`src/rtl/debug_tx_serializer_pkg.sv`:
```
`default_nettype none
// ============================================================================
//  Module      : debug_tx_serializer_pkg
//  Description : Shared debug-unit definitions: word geometry defaults and
//                the transmit-serializer state encoding.
//  Revision    : 1.0 - initial release
// ============================================================================
package debug_tx_serializer_pkg;

    // Bytes per debug word unless a block overrides it (legal range 1..4)
    localparam int c_n_bytes_default = 4;

    // Width of a byte index; four bytes at most per word
    localparam int c_idx_w = 2;

    // Serializer states, explicit two-bit encoding
    typedef enum logic [1:0] {
        ST_IDLE      = 2'd0,
        ST_START     = 2'd1,
        ST_WAIT_DONE = 2'd2,
        ST_FINISH    = 2'd3
    } dbg_tx_state_e;

endpackage
`default_nettype wire

```
`src/rtl/debug_tx_serializer.sv`:
```
`default_nettype none
// ============================================================================
//  Module      : debug_tx_serializer
//  Description : Accepts debug words and feeds them one byte at a time to a
//                UART transmitter, handshaking on start/done pulses. Counts
//                bytes sent and flags the end of a dump after an i_last word.
//  Revision    : 1.0 - initial release
// ============================================================================
module debug_tx_serializer
    import debug_tx_serializer_pkg::*;
#(
    parameter int N_BYTES   = c_n_bytes_default,
    parameter bit MSB_FIRST = 1'b0
) (
    input  logic                 clk,
    input  logic                 rst,
    input  logic [8*N_BYTES-1:0] i_word,
    input  logic                 i_word_valid,
    input  logic                 i_last,
    output logic                 o_word_ready,
    output logic [7:0]           o_tx_data,
    output logic                 os_tx_start,
    input  logic                 is_tx_done,
    output logic                 o_busy,
    output logic                 o_dump_done,
    output logic [15:0]          o_byte_count
);

    localparam logic [c_idx_w-1:0] c_last_idx = c_idx_w'(N_BYTES - 1);

    dbg_tx_state_e          state_q;
    logic [8*N_BYTES-1:0]   word_q;
    logic                   last_q;
    logic [c_idx_w-1:0]     idx_q;
    logic [c_idx_w-1:0]     idx_d;
    logic [15:0]            count_q;
    logic [15:0]            count_d;
    logic                   word_ready_q;
    logic [7:0]             tx_data_q;
    logic                   tx_start_q;
    logic                   busy_q;
    logic                   dump_done_q;

    // Byte mux: map a transmit position to a byte lane, reversing the lane
    // order when the top byte must go out first.
    function automatic logic [7:0] pick_byte(input logic [8*N_BYTES-1:0] word,
                                             input logic [c_idx_w-1:0]   idx);
        logic [31:0]        wide;
        logic [c_idx_w-1:0] lane;
        logic [7:0]         b;
        wide = 32'(word);
        lane = MSB_FIRST ? (c_last_idx - idx) : idx;
        case (lane)
            2'd0:    b = wide[7:0];
            2'd1:    b = wide[15:8];
            2'd2:    b = wide[23:16];
            default: b = wide[31:24];
        endcase
        return b;
    endfunction

    // Next byte position and next count value
    always_comb begin
        idx_d   = idx_q + 1'b1;
        count_d = count_q + 16'd1;
    end

    // Serializer FSM; every output is registered and set on the transition
    // into the state that owns it, so pulses line up with their state.
    always_ff @(posedge clk) begin
        if (rst) begin
            state_q      <= ST_IDLE;
            word_q       <= '0;
            last_q       <= 1'b0;
            idx_q        <= '0;
            count_q      <= 16'd0;
            word_ready_q <= 1'b0;
            tx_data_q    <= 8'h00;
            tx_start_q   <= 1'b0;
            busy_q       <= 1'b0;
            dump_done_q  <= 1'b0;
        end else begin
            tx_start_q  <= 1'b0;
            dump_done_q <= 1'b0;
            case (state_q)
                ST_IDLE: begin
                    // Ready rises one cycle after reset release and stays up
                    word_ready_q <= 1'b1;
                    if (i_word_valid && word_ready_q) begin
                        word_q       <= i_word;
                        last_q       <= i_last;
                        idx_q        <= '0;
                        tx_data_q    <= pick_byte(i_word, '0);
                        tx_start_q   <= 1'b1;
                        word_ready_q <= 1'b0;
                        busy_q       <= 1'b1;
                        state_q      <= ST_START;
                    end
                end
                ST_START: begin
                    // A done coincident with the start pulse belongs to no byte
                    state_q <= ST_WAIT_DONE;
                end
                ST_WAIT_DONE: begin
                    if (is_tx_done) begin
                        count_q <= count_d;
                        if (idx_q != c_last_idx) begin
                            idx_q      <= idx_d;
                            tx_data_q  <= pick_byte(word_q, idx_d);
                            tx_start_q <= 1'b1;
                            state_q    <= ST_START;
                        end else if (last_q) begin
                            dump_done_q <= 1'b1;
                            state_q     <= ST_FINISH;
                        end else begin
                            word_ready_q <= 1'b1;
                            busy_q       <= 1'b0;
                            state_q      <= ST_IDLE;
                        end
                    end
                end
                ST_FINISH: begin
                    // Dump complete: restart the byte tally for the next dump
                    count_q      <= 16'd0;
                    word_ready_q <= 1'b1;
                    busy_q       <= 1'b0;
                    state_q      <= ST_IDLE;
                end
                default: begin
                    state_q <= ST_IDLE;
                end
            endcase
        end
    end

    assign o_word_ready = word_ready_q;
    assign o_tx_data    = tx_data_q;
    assign os_tx_start  = tx_start_q;
    assign o_busy       = busy_q;
    assign o_dump_done  = dump_done_q;
    assign o_byte_count = count_q;

endmodule
`default_nettype wire

```
`config.mk`:
```
export PLATFORM = asap7
export DESIGN_NAME = debug_tx_serializer
export DESIGN_NICKNAME = d
export VERILOG_FILES = /design/src/rtl/debug_tx_serializer_pkg.sv /design/src/rtl/debug_tx_serializer.sv
export SDC_FILE = /design/constraint.sdc
export NUM_CORES = 1
export LEC_CHECK = 0
export BUFFER_PORTS_ARGS = -buffer_cell BUFx4_ASAP7_75t_R
export CAP_MARGIN = 20
export CORE_MARGIN = 2
export CORE_UTILIZATION = 25
export CORNER = BC
export DETAILED_ROUTE_END_ITERATION = 10
export GPL_TIMING_DRIVEN = 0
export HOLD_SLACK_MARGIN = 8.0
export PLACE_DENSITY = 0.44
export SKIP_LAST_GASP = 1
export SYNTH_ARGS = -nofsm -noshare
export SYNTH_HDL_FRONTEND = slang
export SYNTH_SLANG_ARGS = --single-unit
```
`constraint.sdc`:
```
# times in ps, capacitances in fF
create_clock -name clk -period 182 [get_ports clk]
set_input_delay 9.1 -clock clk [delete_from_list [all_inputs] [get_ports clk]]
set_output_delay 9.1 -clock clk [all_outputs]
set_load 5 [all_outputs]
```
# Yosys cells after proc, flatten, opt, wreduce, memory -nomap -nowiden

Index checks and enable logic that the tools add are counted.

Memories: 0
Bits of input ports: 37
Latch bits: 0
Word-level logic and storage cells: 69
Bits in read-only memories: 0
Register bits after elaboration: 65
Memory bits (writable): 0

Equality and inequality tests: 11
Bitwise gates (word level): 2
Shift-type cells: 0
Div/mod/pow operators: 0
$mul: 0
Reduce and logical (&&, ||, !) cells: 13
Order comparisons: 0
Mux-type cells: 31
$add $sub $neg: 2

Operator list:

| cell                                                                   | number |
|---|---|
| 16-bit case mux with 2 select lines                                    | 1 |
| 8-bit 2-to-1 mux                                                       | 3 |
| 8-bit case mux with 3 select lines                                     | 1 |
| 16-bit by 1-bit adder with 16-bit output (second input constant)       | 1 |
| 16-bit 2-to-1 mux                                                      | 1 |
| 8-bit case mux with 2 select lines                                     | 1 |
| 2-bit 2-to-1 mux                                                       | 7 |
| 1-bit 2-to-1 mux                                                       | 12 |
| 2-bit inequality test (second input constant)                          | 6 |
| 2-bit case mux with 4 select lines                                     | 1 |
| 4-bit AND reduction                                                    | 2 |
| 2-bit equality test (second input constant)                            | 3 |
| 1-bit case mux with 3 select lines                                     | 2 |
| 2-bit AND reduction                                                    | 3 |
| 5-bit AND reduction                                                    | 1 |
| 2-bit by 1-bit equality test with 1-bit output (second input constant) | 2 |
| 2-bit zero test                                                        | 2 |
| 2-bit case mux with 2 select lines                                     | 1 |
| 2-bit nonzero test                                                     | 2 |
| 4-bit OR reduction                                                     | 1 |
| 3-bit nonzero test                                                     | 1 |
| 2-bit by 1-bit adder with 2-bit output (second input constant)         | 1 |
| 1-bit inverter                                                         | 2 |
| 1-bit case mux with 2 select lines                                     | 1 |
| 1-bit logical AND                                                      | 1 |

# Depth between registers and ports, before layout

Gate-level depths: netlist (run 1).

Depth in word-level cells: 6
Gate-level depth with buffers: 6
Depth with buffers taken out: 4

# Worst setup path after synthesis (run 1)

Ideal clock, no wire load.

Path kind: flip-flop to flip-flop
Start: register count_q[1] (netlist: o_byte_count[1])
End: register count_q[14] (netlist: o_byte_count[14])
Cell stages (with the launch flop): 5
Setup time: 9.1 ps
Data required time: 172.9 ps
Arrival time: 178.4 ps
Period minus slack after synthesis: 187.5 ps
Slack: -5.5 ps
Cells stage by stage: DFFHQNx1 OR5x1 OR4x2 OA211x2 AO221x2

Longest elaborated chain between the ends: 3

Ends and longest elaborated chain:

| what                                     | line                       | text |
|---|---|---|
| start: declaration                       | debug_tx_serializer.sv:36  | `logic [15:0] count_q;` |
| start signal: assignment                 | debug_tx_serializer.sv:106 | `count_q <= count_d;` |
| 16-bit by 1-bit adder with 16-bit output | debug_tx_serializer.sv:65  | `count_d = count_q + 16'd1;` |
| 16-bit 2-to-1 mux                        | debug_tx_serializer.sv:105 | `if (is_tx_done) begin` |
| 16-bit case mux with 2 select lines      | debug_tx_serializer.sv:85  | `case (state_q)` |

Every way passes these cells. The select of a mux whose other input is x is not followed.
A chain may end at the register's enable or synchronous reset.

# Final worst setup path (run 1)

Start: register state_q[1]
End: register word_q[7]

Longest elaborated chain between the ends: 2

Ends and longest elaborated chain:

| what                                 | line                       | text |
|---|---|---|
| start: declaration                   | debug_tx_serializer.sv:31  | `dbg_tx_state_e state_q;` |
| start signal: assignment             | debug_tx_serializer.sv:72  | `state_q <= ST_IDLE;` |
| start signal: assignment             | debug_tx_serializer.sv:97  | `state_q <= ST_START;` |
| start signal: assignment             | debug_tx_serializer.sv:102 | `state_q <= ST_WAIT_DONE;` |
| 2-bit zero test                      | debug_tx_serializer.sv:85  |  |
| 2-bit AND reduction (no source line) | -                          |  |
| end signal: assignment               | debug_tx_serializer.sv:90  | `word_q <= i_word;` |
| end: declaration                     | debug_tx_serializer.sv:32  | `logic [8*N_BYTES-1:0] word_q;` |

Every way passes these cells.

==> impl_metrics.csv, run 1 <==
group,metric,value,unit
sta,finalSetupViolCount,0,
die,die_y,17.9,µm
cts,clk_pin_slew,15,ps
worst_setup_path,cp_slowest_cell,"OR4x2",
worst_setup_path,crit_path_end_kind,"flop",
die,dieArea,321,µm²
synthesis,ys_ff_latch,65,
synthesis,syn-cell-area,48.5,µm²
synthesis,ys.warnings.count,1,
route,drt_iter0_markers,71,
route,wl_m3,644,µm
final_layout,nets,568,
sta,maxSlewViolCount,0,
die,coreArea,187,µm²
pwr,p_seq_share,49.7,%
global_routing,grt_max_degree,20,
die,die_width,17.9,µm
pwr,peakVddDrop,0.00340,V
flow_run,maxCapViolCount,0,
sta,period_share,98.1,%
worst_setup_path,cp_cell_sequence,"BUFx6f, INVx5, OR4x2, BUFx6f, BUFx3, OA211x2",
pwr,p_sw_share,26.8,%
cts,clkLatencyLatePin,47,ps
pwr,p_total,1230,µW
place,portBuffers,63,
sta,max_freq,5.60,GHz
pwr,powerDensity,18900,mW/mm²
die,io_pins,65,
route,finalWirelength,1.35,mm
worst_setup_path,cp_data_arrival_time,223,ps
global_routing,grt_use_total,5.05,%
final_layout,fin_util,34.8,%
synthesis,synth_compound_area_share,28.1,%
cts,clock-sinks,65,
hold_path,hold_path.class,"in -> reg",
synthesis,synth_xor_area_share,0.331,%
synthesis,ys_seq_area_share,39.1,%
route,wl_m4,82,µm
cts,cts_max_path_buffers,2,
final_layout,n_antenna_cell,0,
cts,h-tree-depth,3,
cts,cts-root-buf,"BUFx4",
synthesis,synth_adder_area_share,0,%
sta,tightest_slew,57.7,ps
worst_setup_path,crit_fanout,10,
final_layout,nFillCells,929,
final_layout,final_common_cell,"BUFx2",
pwr,clockPowerShare,28.8,%
synthesis,syn_avg_cell_area,0.126,µm²
route,wl_m2,578,µm
synthesis,synth_comb_area_leader,"compound AO/OA/AOI/OAI gates",
route,dr_total_vias,4089,
cts,numCtsBuffers,9,
place,place_hpwl,1.02,mm
pwr,p_int,897,µW
route,drt_pass1_iterations,4,
die,initial_core_util,26.0,%
worst_setup_path,cp-start-kind,"flop",
sta,hold_violations,0,
place,placed_area,57.8,µm²
global_routing,grt_pass1_vias,3772,
sta,rsz0062_at_grt,"true",
synthesis,synth-simple-area-share,23.0,%
route,antenna_left,0,
run_status,status,"complete, no violations",
synthesis,synth-async-reset-ratio,0,%
worst_setup_path,required,226,ps
pwr,switchingPower,329,µW
sta,fin_crit,179,ps
sta,whs,10.6,ps
synthesis,syn-instance-count,385,
die,rows,50,
worst_setup_path,slowest_delay,41,ps
cts,cts_tree,"built",
pwr,power_leakage,0.0424,µW
place,routabilityCongestion,0.545,
pwr,combPwrFrac,21.5,%
worst_setup_path,cp_common_cell,"BUFx6f",
final_layout,layout-drive-gt1-share,53.7,%
worst_setup_path,setup.worst_path.class,"reg -> reg",
final_layout,area_growth_syn_to_layout,33.9,%
synthesis,synth_nets,422,
global_routing,grt_pass1_wl,2.02,mm
route,drc,0,
final_layout,mostFrequentLayoutCells,"87 x BUFx2, 72 x BUFx4, 70 x OA211x2",
sta,slew-limit-headroom,82.0,%
route,route.detailed.wl_per_inst,2.13,µm
global_routing,overflow,0,
synthesis,synth_cell_type_count,32,
sta,skew,2.42,ps
route,viasPerCell,6.45,
synthesis,synth-main-ff-cell,"DFFHQNx1",
final_layout,design_area,64.9,µm²
## final timing paths
| kind | from | to | slack (ps) | cells past startpoint |
|---|---|---|---|---|
| worst max register to register | state_q[1]$_SDFFE_PP0P_ | word_q[7]$_SDFFE_PP0P_ | 3 | 6 |
| worst min-delay path | i_word[31] | word_q[31]$_SDFFE_PP0P_ | 11 | 4 |
| worst max-delay path | state_q[1]$_SDFFE_PP0P_ | word_q[7]$_SDFFE_PP0P_ | 3 | 6 |
| worst min register to register | o_busy$_SDFFE_PP0P_ | o_busy$_SDFFE_PP0P_ | 37 | 1 |
## per-stage QoR
step / cells / setup TNS [ps] / setup WS, ps
after CTS: 625 / 0 / 0.440
after detailed placement: 548 / -381 / -14.1
final: 634 / 0 / 3.49
after global placement: 548 / -390 / -14.5
after floorplan: 385 / -4.24 / -4.24
after global routing: 634 / -1.62 / -0.895
## cells by family after synthesis
group / count (synthesis)
compound gates: 116
xor+xnor: 1
buf+inv: 81
flops: 65
simple gates: 122
## worst max-delay path, delay by kind of cell (launching register included)
kind / cells / cell delay (ps)
buf+inv: 4 / 67
simple gates: 1 / 41
flops: 1 / 40
compound gates: 1 / 25
## flip-flops by register name (all words and copies together) (netlist names)
signal	flops
state_q	2
idx_q	2
os_tx_start	1
o_word_ready	1
o_dump_done	1
last_q	1
o_busy	1
o_byte_count	16
word_q	32
o_tx_data	8
## timing repair
action / CTS / global route
resized for setup: 9 / 8
pin swaps: 1 / 2
hold endpoints to repair: 44 / 6
endpoints found under the setup margin: 34 / 14
setup buffers: 2 / 3
hold buffers: 62 / 6
## cell usage after synthesis, types with 7 or more instances
library cell,count,area [µm²]
NOR2x1,15,1.31
OA211x2,70,8.16
INVx1,50,2.19
OR3x1,19,1.66
NAND2x1,45,3.94
DFFHQNx1,65,19.0
AO21x1,14,1.22
OA21x2,7,0.714
OR2x2,12,1.05
AO32x1,9,1.05
BUFx2,23,1.68
AND3x1,10,0.875
## power by group through the flow
stage	clock network, µW	registers (µW)	logic [µW]
after floorplan	0	625	163
after global placement	0	628	229
after detailed placement	0	627	229
after CTS	363	609	261
after global routing	380	610	276
final	353	609	264
## layout make-up
type | instances | area (µm²) | area share [%]
Multi-Input combinational cell | 239 | 25.0 | 38.5
Sequential cell | 65 | 19.0 | 29.2
Timing Repair Buffer | 136 | 11.8 | 18.2
Tap cell | 100 | 2.92 | 4.49
Buffer | 29 | 2.51 | 3.86
Inverter | 51 | 2.30 | 3.55
Clock buffer | 14 | 1.37 | 2.11
## routing by layer
| layer | part of all wire (%) | vias to the layer above | global-route usage, % |
|---|---|---|---|
| M1 | - | 1642 | - |
| M2 | 43 | 2229 | 11.2 |
| M3 | 48 | 174 | 9.75 |
| M4 | 6.1 | 44 | 1.93 |
| M5 | 3.3 | 0 | 1.73 |
| M6 | 0 | 0 | 0 |
| M7 | 0 | - | 0 |
No activity file was read; power rests on OpenSTA's default activity.
==> run 2, diff against run 1 <==
--- a/config.mk
+++ b/config.mk
@@ -6,7 +6,7 @@
 export NUM_CORES = 1
 export LEC_CHECK = 0
 export BUFFER_PORTS_ARGS = -buffer_cell BUFx4_ASAP7_75t_R
-export CAP_MARGIN = 20
+export CAP_MARGIN = 30
 export CORE_MARGIN = 2
 export CORE_UTILIZATION = 25
 export CORNER = BC
==> constraint.sdc (replaced) <==
# times in ps, capacitances in fF
create_clock -name clk -period 182 [get_ports clk]
set_input_delay 9.1 -clock clk [delete_from_list [all_inputs] [get_ports clk]]
set_output_delay 9.1 -clock clk [all_outputs]
set_load 1 [all_outputs]
==> impl_metrics.csv, run 2 (same netlist as run 1, synthesis figures left out) <==
group,metric,value,unit
hold_path,hold_path.class,"in -> reg",
sta,finalSetupViolCount,1,
final_layout,layout-drive-gt1-share,54.3,%
die,die_width,17.9,µm
final_layout,largest-register,"word_q",
sta,hold_violations,0,
cts,clk_pin_slew,17,ps
pwr,power_leakage,0.0432,µW
cts,cts_max_path_buffers,2,
pwr,p_int,1000,µW
run_status,violations,"setup timing",
place,place_hpwl,1.00,mm
place,routabilityCongestion,0.571,
die,initial_core_util,26.0,%
final_layout,stdcell_count,645,
final_layout,mostFrequentLayoutCells,"94 x BUFx2, 72 x BUFx4, 70 x OA211x2",
route,finalWirelength,1.37,mm
route,viasPerCell,6.38,
die,dieArea,321,µm²
place,placedCellCount,548,
pwr,switchingPower,332,µW
cts,clkLatencyLatePin,47,ps
cts,cts-root-buf,"BUFx4",
worst_setup_path,setup.worst_path.class,"reg -> reg",
sta,maxSlewViolCount,0,
final_layout,area_growth_syn_to_layout,36.5,%
sta,period_share,100,%
run_status,status,"complete, but fails checks",
route,drt_iter0_markers,108,
pwr,clockPowerShare,35.2,%
final_layout,nets,577,
place,portBuffers,63,
sta,skew,2.51,ps
sta,fin_crit,183,ps
die,die_y,17.9,µm
pwr,combPwrFrac,19.2,%
cts,h-tree-depth,3,
die,coreArea,187,µm²
sta,slew-limit-headroom,82.0,%
global_routing,grt_max_degree,20,
cts,cts_tree,"built",
flow_run,maxCapViolCount,0,
route,drc,0,
sta,whs,11.1,ps
global_routing,grt_use_total,5.10,%
pwr,peakVddDrop,0.00440,V
worst_setup_path,crit_fanout,6,
die,rows,50,
route,wl_m4,88,µm
die,io_pins,65,
route,drt_pass1_iterations,4,
worst_setup_path,cp_data_arrival_time,228,ps
global_routing,grt_pass1_wl,2.05,mm
pwr,powerDensity,20200,mW/mm²
route,dr_total_vias,4114,
global_routing,grt_pass1_vias,3867,
cts,clock-sinks,65,
route,wl_m3,653,µm
route,wl_m2,573,µm
sta,tightest_slew,57.7,ps
final_layout,final_common_cell,"BUFx2",
worst_setup_path,cp-start-kind,"flop",
pwr,p_seq_share,45.6,%
final_layout,n_antenna_cell,0,
pwr,p_sw_share,24.9,%
sta,max_freq,5.47,GHz
route,route.detailed.wl_per_inst,2.12,µm
route,antenna_left,0,
cts,numCtsBuffers,9,
sta,setup_ws,-0.652,ps
sta,rsz0062_at_grt,"true",
worst_setup_path,crit_path_end_kind,"flop",
final_layout,largest_reg_flops,32,
global_routing,overflow,0,
final_layout,nFillCells,949,
worst_setup_path,required,228,ps
## run 2: cell count changes in the layout (fill, tap and decap cells not counted), sizes merged
cell | previous run | this run
BUF | 179 | 190
## run 2: worst paths after layout
check                               start                            end  slack (ps)  cells after the start
min                                   rst          idx_q[0]$_SDFFE_PP0P_          11                      4
max          o_byte_count[1]$_SDFFE_PP0P_  o_byte_count[14]$_SDFFE_PP0P_        -0.7                      4
min reg2reg           o_busy$_SDFFE_PP0P_            o_busy$_SDFFE_PP0P_          36                      1
max reg2reg  o_byte_count[1]$_SDFFE_PP0P_  o_byte_count[14]$_SDFFE_PP0P_        -0.7                      4
## run 2: area by class of cell
cell class                 instances  area, µm²  area share [%]
sequential                        65       19.0            28.7
timing repair buffer             145       12.5            18.8
buffer                            29       2.51            3.79
tap                              100       2.92            4.41
inverter                          51       2.29            3.46
multi-input combinational        239       25.0            37.8
clock buffer                      16       2.00            3.02
## run 2: power by group through the flow
stage	Clock, µW	Combinational, µW	Sequential (µW)
2_1_floorplan	0	152	625
4_1_cts	478	252	609
3_5_place_dp	0	218	627
5_1_grt	495	270	610
6_report	470	256	608
3_3_place_gp	0	218	627
## run 2: repair_timing
item | in CTS | in global routing
setup endpoints to repair | 34 | 33
endpoints found under the hold margin | 44 | 12
hold buffers | 66 | 12
setup buffers | 1 | 3
gates resized for setup | 13 | 4
pin swaps | 2 | 1
## run 2: layer usage
layer | up-vias | global-route usage, % | share of wire (%)
M5 | 2 | 1.69 | 3.7
M3 | 173 | 10.1 | 48
M2 | 2225 | 10.9 | 42
M1 | 1662 | - | -
M6 | 0 | 0 | 0
M4 | 52 | 2.09 | 6.4
M7 | - | 0 | 0
## run 2: metrics by stage
| stage | area [µm²] | TNS, ps | setup slack (ps) | power (µW) | utilization [%] |
|---|---|---|---|---|---|
| 4_1_cts | 64.9 | -4.76 | -4.76 | 1340 | 34.8 |
| 2_1_floorplan | 48.5 | -4.24 | -4.24 | 777 | - |
| 3_3_place_gp | 57.8 | -324 | -12.7 | 845 | 31.0 |
| 3_5_place_dp | 57.8 | -371 | -13.7 | 845 | 31.0 |
| 6_report | 66.1 | -0.652 | -0.652 | 1330 | 35.4 |
| 5_1_grt | 66.1 | -2.04 | -2.04 | 1370 | 35.4 |
## run 2: worst max-delay path, cell delays in order (launching register included)
cell      delay [ps]
DFFHQNx1          48
OR5x1             38
OR4x2             43
OA211x2           25
AO221x2           25
==> run 3, diff against run 2 <==
--- a/config.mk
+++ b/config.mk
@@ -5,6 +5,7 @@
 export SDC_FILE = /design/constraint.sdc
 export NUM_CORES = 1
 export LEC_CHECK = 0
+export ABC_AREA = 1
 export BUFFER_PORTS_ARGS = -buffer_cell BUFx4_ASAP7_75t_R
 export CAP_MARGIN = 30
 export CORE_MARGIN = 2
==> impl_metrics.csv, run 3 <==
group,metric,value,unit
run_status,status,"complete, no violations",
cts,clock-sinks,65,
worst_setup_path,cp_data_arrival_time,216,ps
sta,maxSlewViolCount,0,
worst_setup_path,setup.worst_path.class,"reg -> reg",
worst_setup_path,required,223,ps
die,die_y,17.9,µm
die,dieArea,321,µm²
global_routing,grt_pass1_wl,1.97,mm
synthesis,ys_seq_area_share,39.1,%
route,route.detailed.wl_per_inst,1.90,µm
pwr,switchingPower,576,µW
synthesis,synth_top_cell_area_share,39.1,%
cts,numCtsBuffers,9,
place,routabilityCongestion,0.531,
worst_setup_path,crit_path_end_kind,"flop",
global_routing,grt_use_total,4.88,%
synthesis,syn_avg_cell_area,0.130,µm²
pwr,p_sw_share,30.6,%
worst_setup_path,path_buf_inv,4,
cts,cts-root-buf,"BUFx4",
worst_setup_path,cp_cell_sequence,"BUFx6f, AND2x4, AND2x4, INVx5, BUFx6f, NAND2x1, OA211x2, BUFx2",
synthesis,synth_commonest_cells,"65 x DFFHQNx1, 52 x INVx1, 42 x NAND2x1",
global_routing,grt_max_degree,14,
route,antenna_left,0,
synthesis,synth_area_leaders,"DFFHQNx1 39%, OA21x2 8.0%, NAND2x1 7.6%, AOI21x1 6.7%, INVx1 4.7%",
pwr,combPwrFrac,31.9,%
cts,cts_max_path_buffers,2,
pwr,clockPowerShare,29.6,%
die,die_width,17.9,µm
final_layout,nets,589,
sta,period_share,96.1,%
sta,tightest_slew,65.4,ps
route,drt_pass1_iterations,3,
sta,finalSetupViolCount,0,
synthesis,synth_most_common_cell,"DFFHQNx1",
final_layout,mostFrequentLayoutCells,"111 x BUFx2, 73 x BUFx4, 62 x DFFHQNx1",
pwr,powerDensity,27600,mW/mm²
pwr,p_int,1310,µW
synthesis,ys.warnings.count,1,
sta,skew,2.92,ps
route,dr_total_vias,3802,
global_routing,grt_pass1_vias,3772,
final_layout,nFillCells,1017,
place,place_hpwl,929,µm
synthesis,syn-cell-area,48.4,µm²
die,initial_core_util,25.9,%
global_routing,overflow,0,
synthesis,synth-main-ff-cell,"DFFHQNx1",
sta,fin_crit,175,ps
worst_setup_path,cpLargestDelayFamily,"buffers and inverters",
pwr,peakVddDrop,0.00820,V
final_layout,largest-register,"word_q",
final_layout,n_antenna_cell,0,
die,io_pins,65,
pwr,power_leakage,0.0433,µW
final_layout,area_growth_syn_to_layout,41.0,%
sta,setup_ws,7.13,ps
worst_setup_path,crit_fanout,10,
synthesis,syn-instance-count,372,
synthesis,yosysTopAreaCell,"DFFHQNx1",
flow_run,maxCapViolCount,0,
synthesis,synth_nets,409,
synthesis,ys_ff_latch,65,
die,coreArea,187,µm²
cts,clkLatencyLatePin,48,ps
sta,fin_tns_setup,0,ps
place,portBuffers,64,
hold_path,hold_path.class,"in -> reg",
pwr,p_seq_share,38.5,%
synthesis,synth_cell_type_count,32,
route,drc,0,
die,rows,50,
final_layout,layout-drive-gt1-share,53.0,%
cts,h-tree-depth,3,
final_layout,largest_reg_flops,32,
sta,hold_violations,0,
cts,clk_pin_slew,19,ps
worst_setup_path,slowest_delay,40,ps
route,drt_iter0_markers,52,
sta,whs,13.7,ps
worst_setup_path,cp_slowest_cell,"DFFHQNx1",
sta,max_freq,5.72,GHz
final_layout,final_common_cell,"BUFx2",
sta,slew-limit-headroom,79.6,%
synthesis,synth-async-reset-ratio,0,%
worst_setup_path,cp-start-kind,"flop",
pwr,p_total,1880,µW
sta,rsz0062_at_grt,"true",
route,finalWirelength,1.25,mm
place,pre_cts_ws,-11.3,ps
route,viasPerCell,5.79,
cts,cts_tree,"built",
[run 3: through the flow]
stage          std cells  util, %  cell area, µm²
2_1_floorplan        372        -            48.4
3_3_place_gp         536     31.0            57.9
3_5_place_dp         536     31.0            57.9
4_1_cts              656     36.5            68.1
5_1_grt              657     36.6            68.3
6_report             657     36.6            68.3
[run 3: what timing repair did]
action,4_1_cts,5_1_grt
endpoints found under the setup margin,3,25
gates resized for setup,2,4
cloned,0,0
hold endpoints to repair,49,0
hold buffers,104,0
setup buffers,0,1
pin swaps,0,0
[run 3: layout make-up]
class                      count  area (µm²)  area share (%)
buffer                        19        2.03            2.97
clock buffer                  12        2.03            2.97
clock inverter                 4       0.627           0.918
inverter                      59        2.74            4.01
multi-input combinational    229        24.7            36.2
sequential                    65        19.0            27.8
tap                          100        2.92            4.27
timing repair buffer         169        14.2            20.8
[run 3: final timing paths]
kind                                   to  slack (ps)                    start  cells past startpoint
setup / recovery  word_q[14]$_SDFFE_PP0P_           7  state_q[1]$_SDFFE_PP0P_                      8
hold / removal    word_q[18]$_SDFFE_PP0P_          14               i_word[18]                      5
setup reg to reg  word_q[14]$_SDFFE_PP0P_           7  state_q[1]$_SDFFE_PP0P_                      8
hold reg to reg   word_q[20]$_SDFFE_PP0P_          36  word_q[20]$_SDFFE_PP0P_                      1
[run 3: kinds of logic (layout without fill, tap and decap cells)]
family          count (synthesis)  in the layout  share of synthesized area [%]
compound gates                138            138                           32.3
simple gates                   91             91                           18.8
buf+inv                        78            263                           9.76
flops                          65             65                           39.1
[run 3: worst reg2reg max path, stage delays in order (launching register included)]
cell,delay [ps]
DFFHQNx1,40
BUFx6f,17
AND2x4,15
AND2x4,20
INVx5,12
BUFx6f,19
NAND2x1,12
OA211x2,20
BUFx2,13
[run 3: power by group through the flow]
stage | Sequential (µW) | Combinational [µW] | Clock, µW
floorplan | 740 | 404 | 0
global placement | 747 | 523 | 0
detailed placement | 746 | 524 | 0
CTS | 726 | 600 | 566
global route | 729 | 632 | 581
finish | 725 | 601 | 558
[run 3: layer usage]
layer  share of wire [%]  wire (µm)  track usage (%)  vias up
M6                     0          0                0        0
M1                     -          -                -     1593
M2                    42        529             10.2     2051
M3                    49        608             9.94      122
M5                   2.4         30             1.13        0
M7                     0          0                0        -
M4                   6.6         82             2.41       36
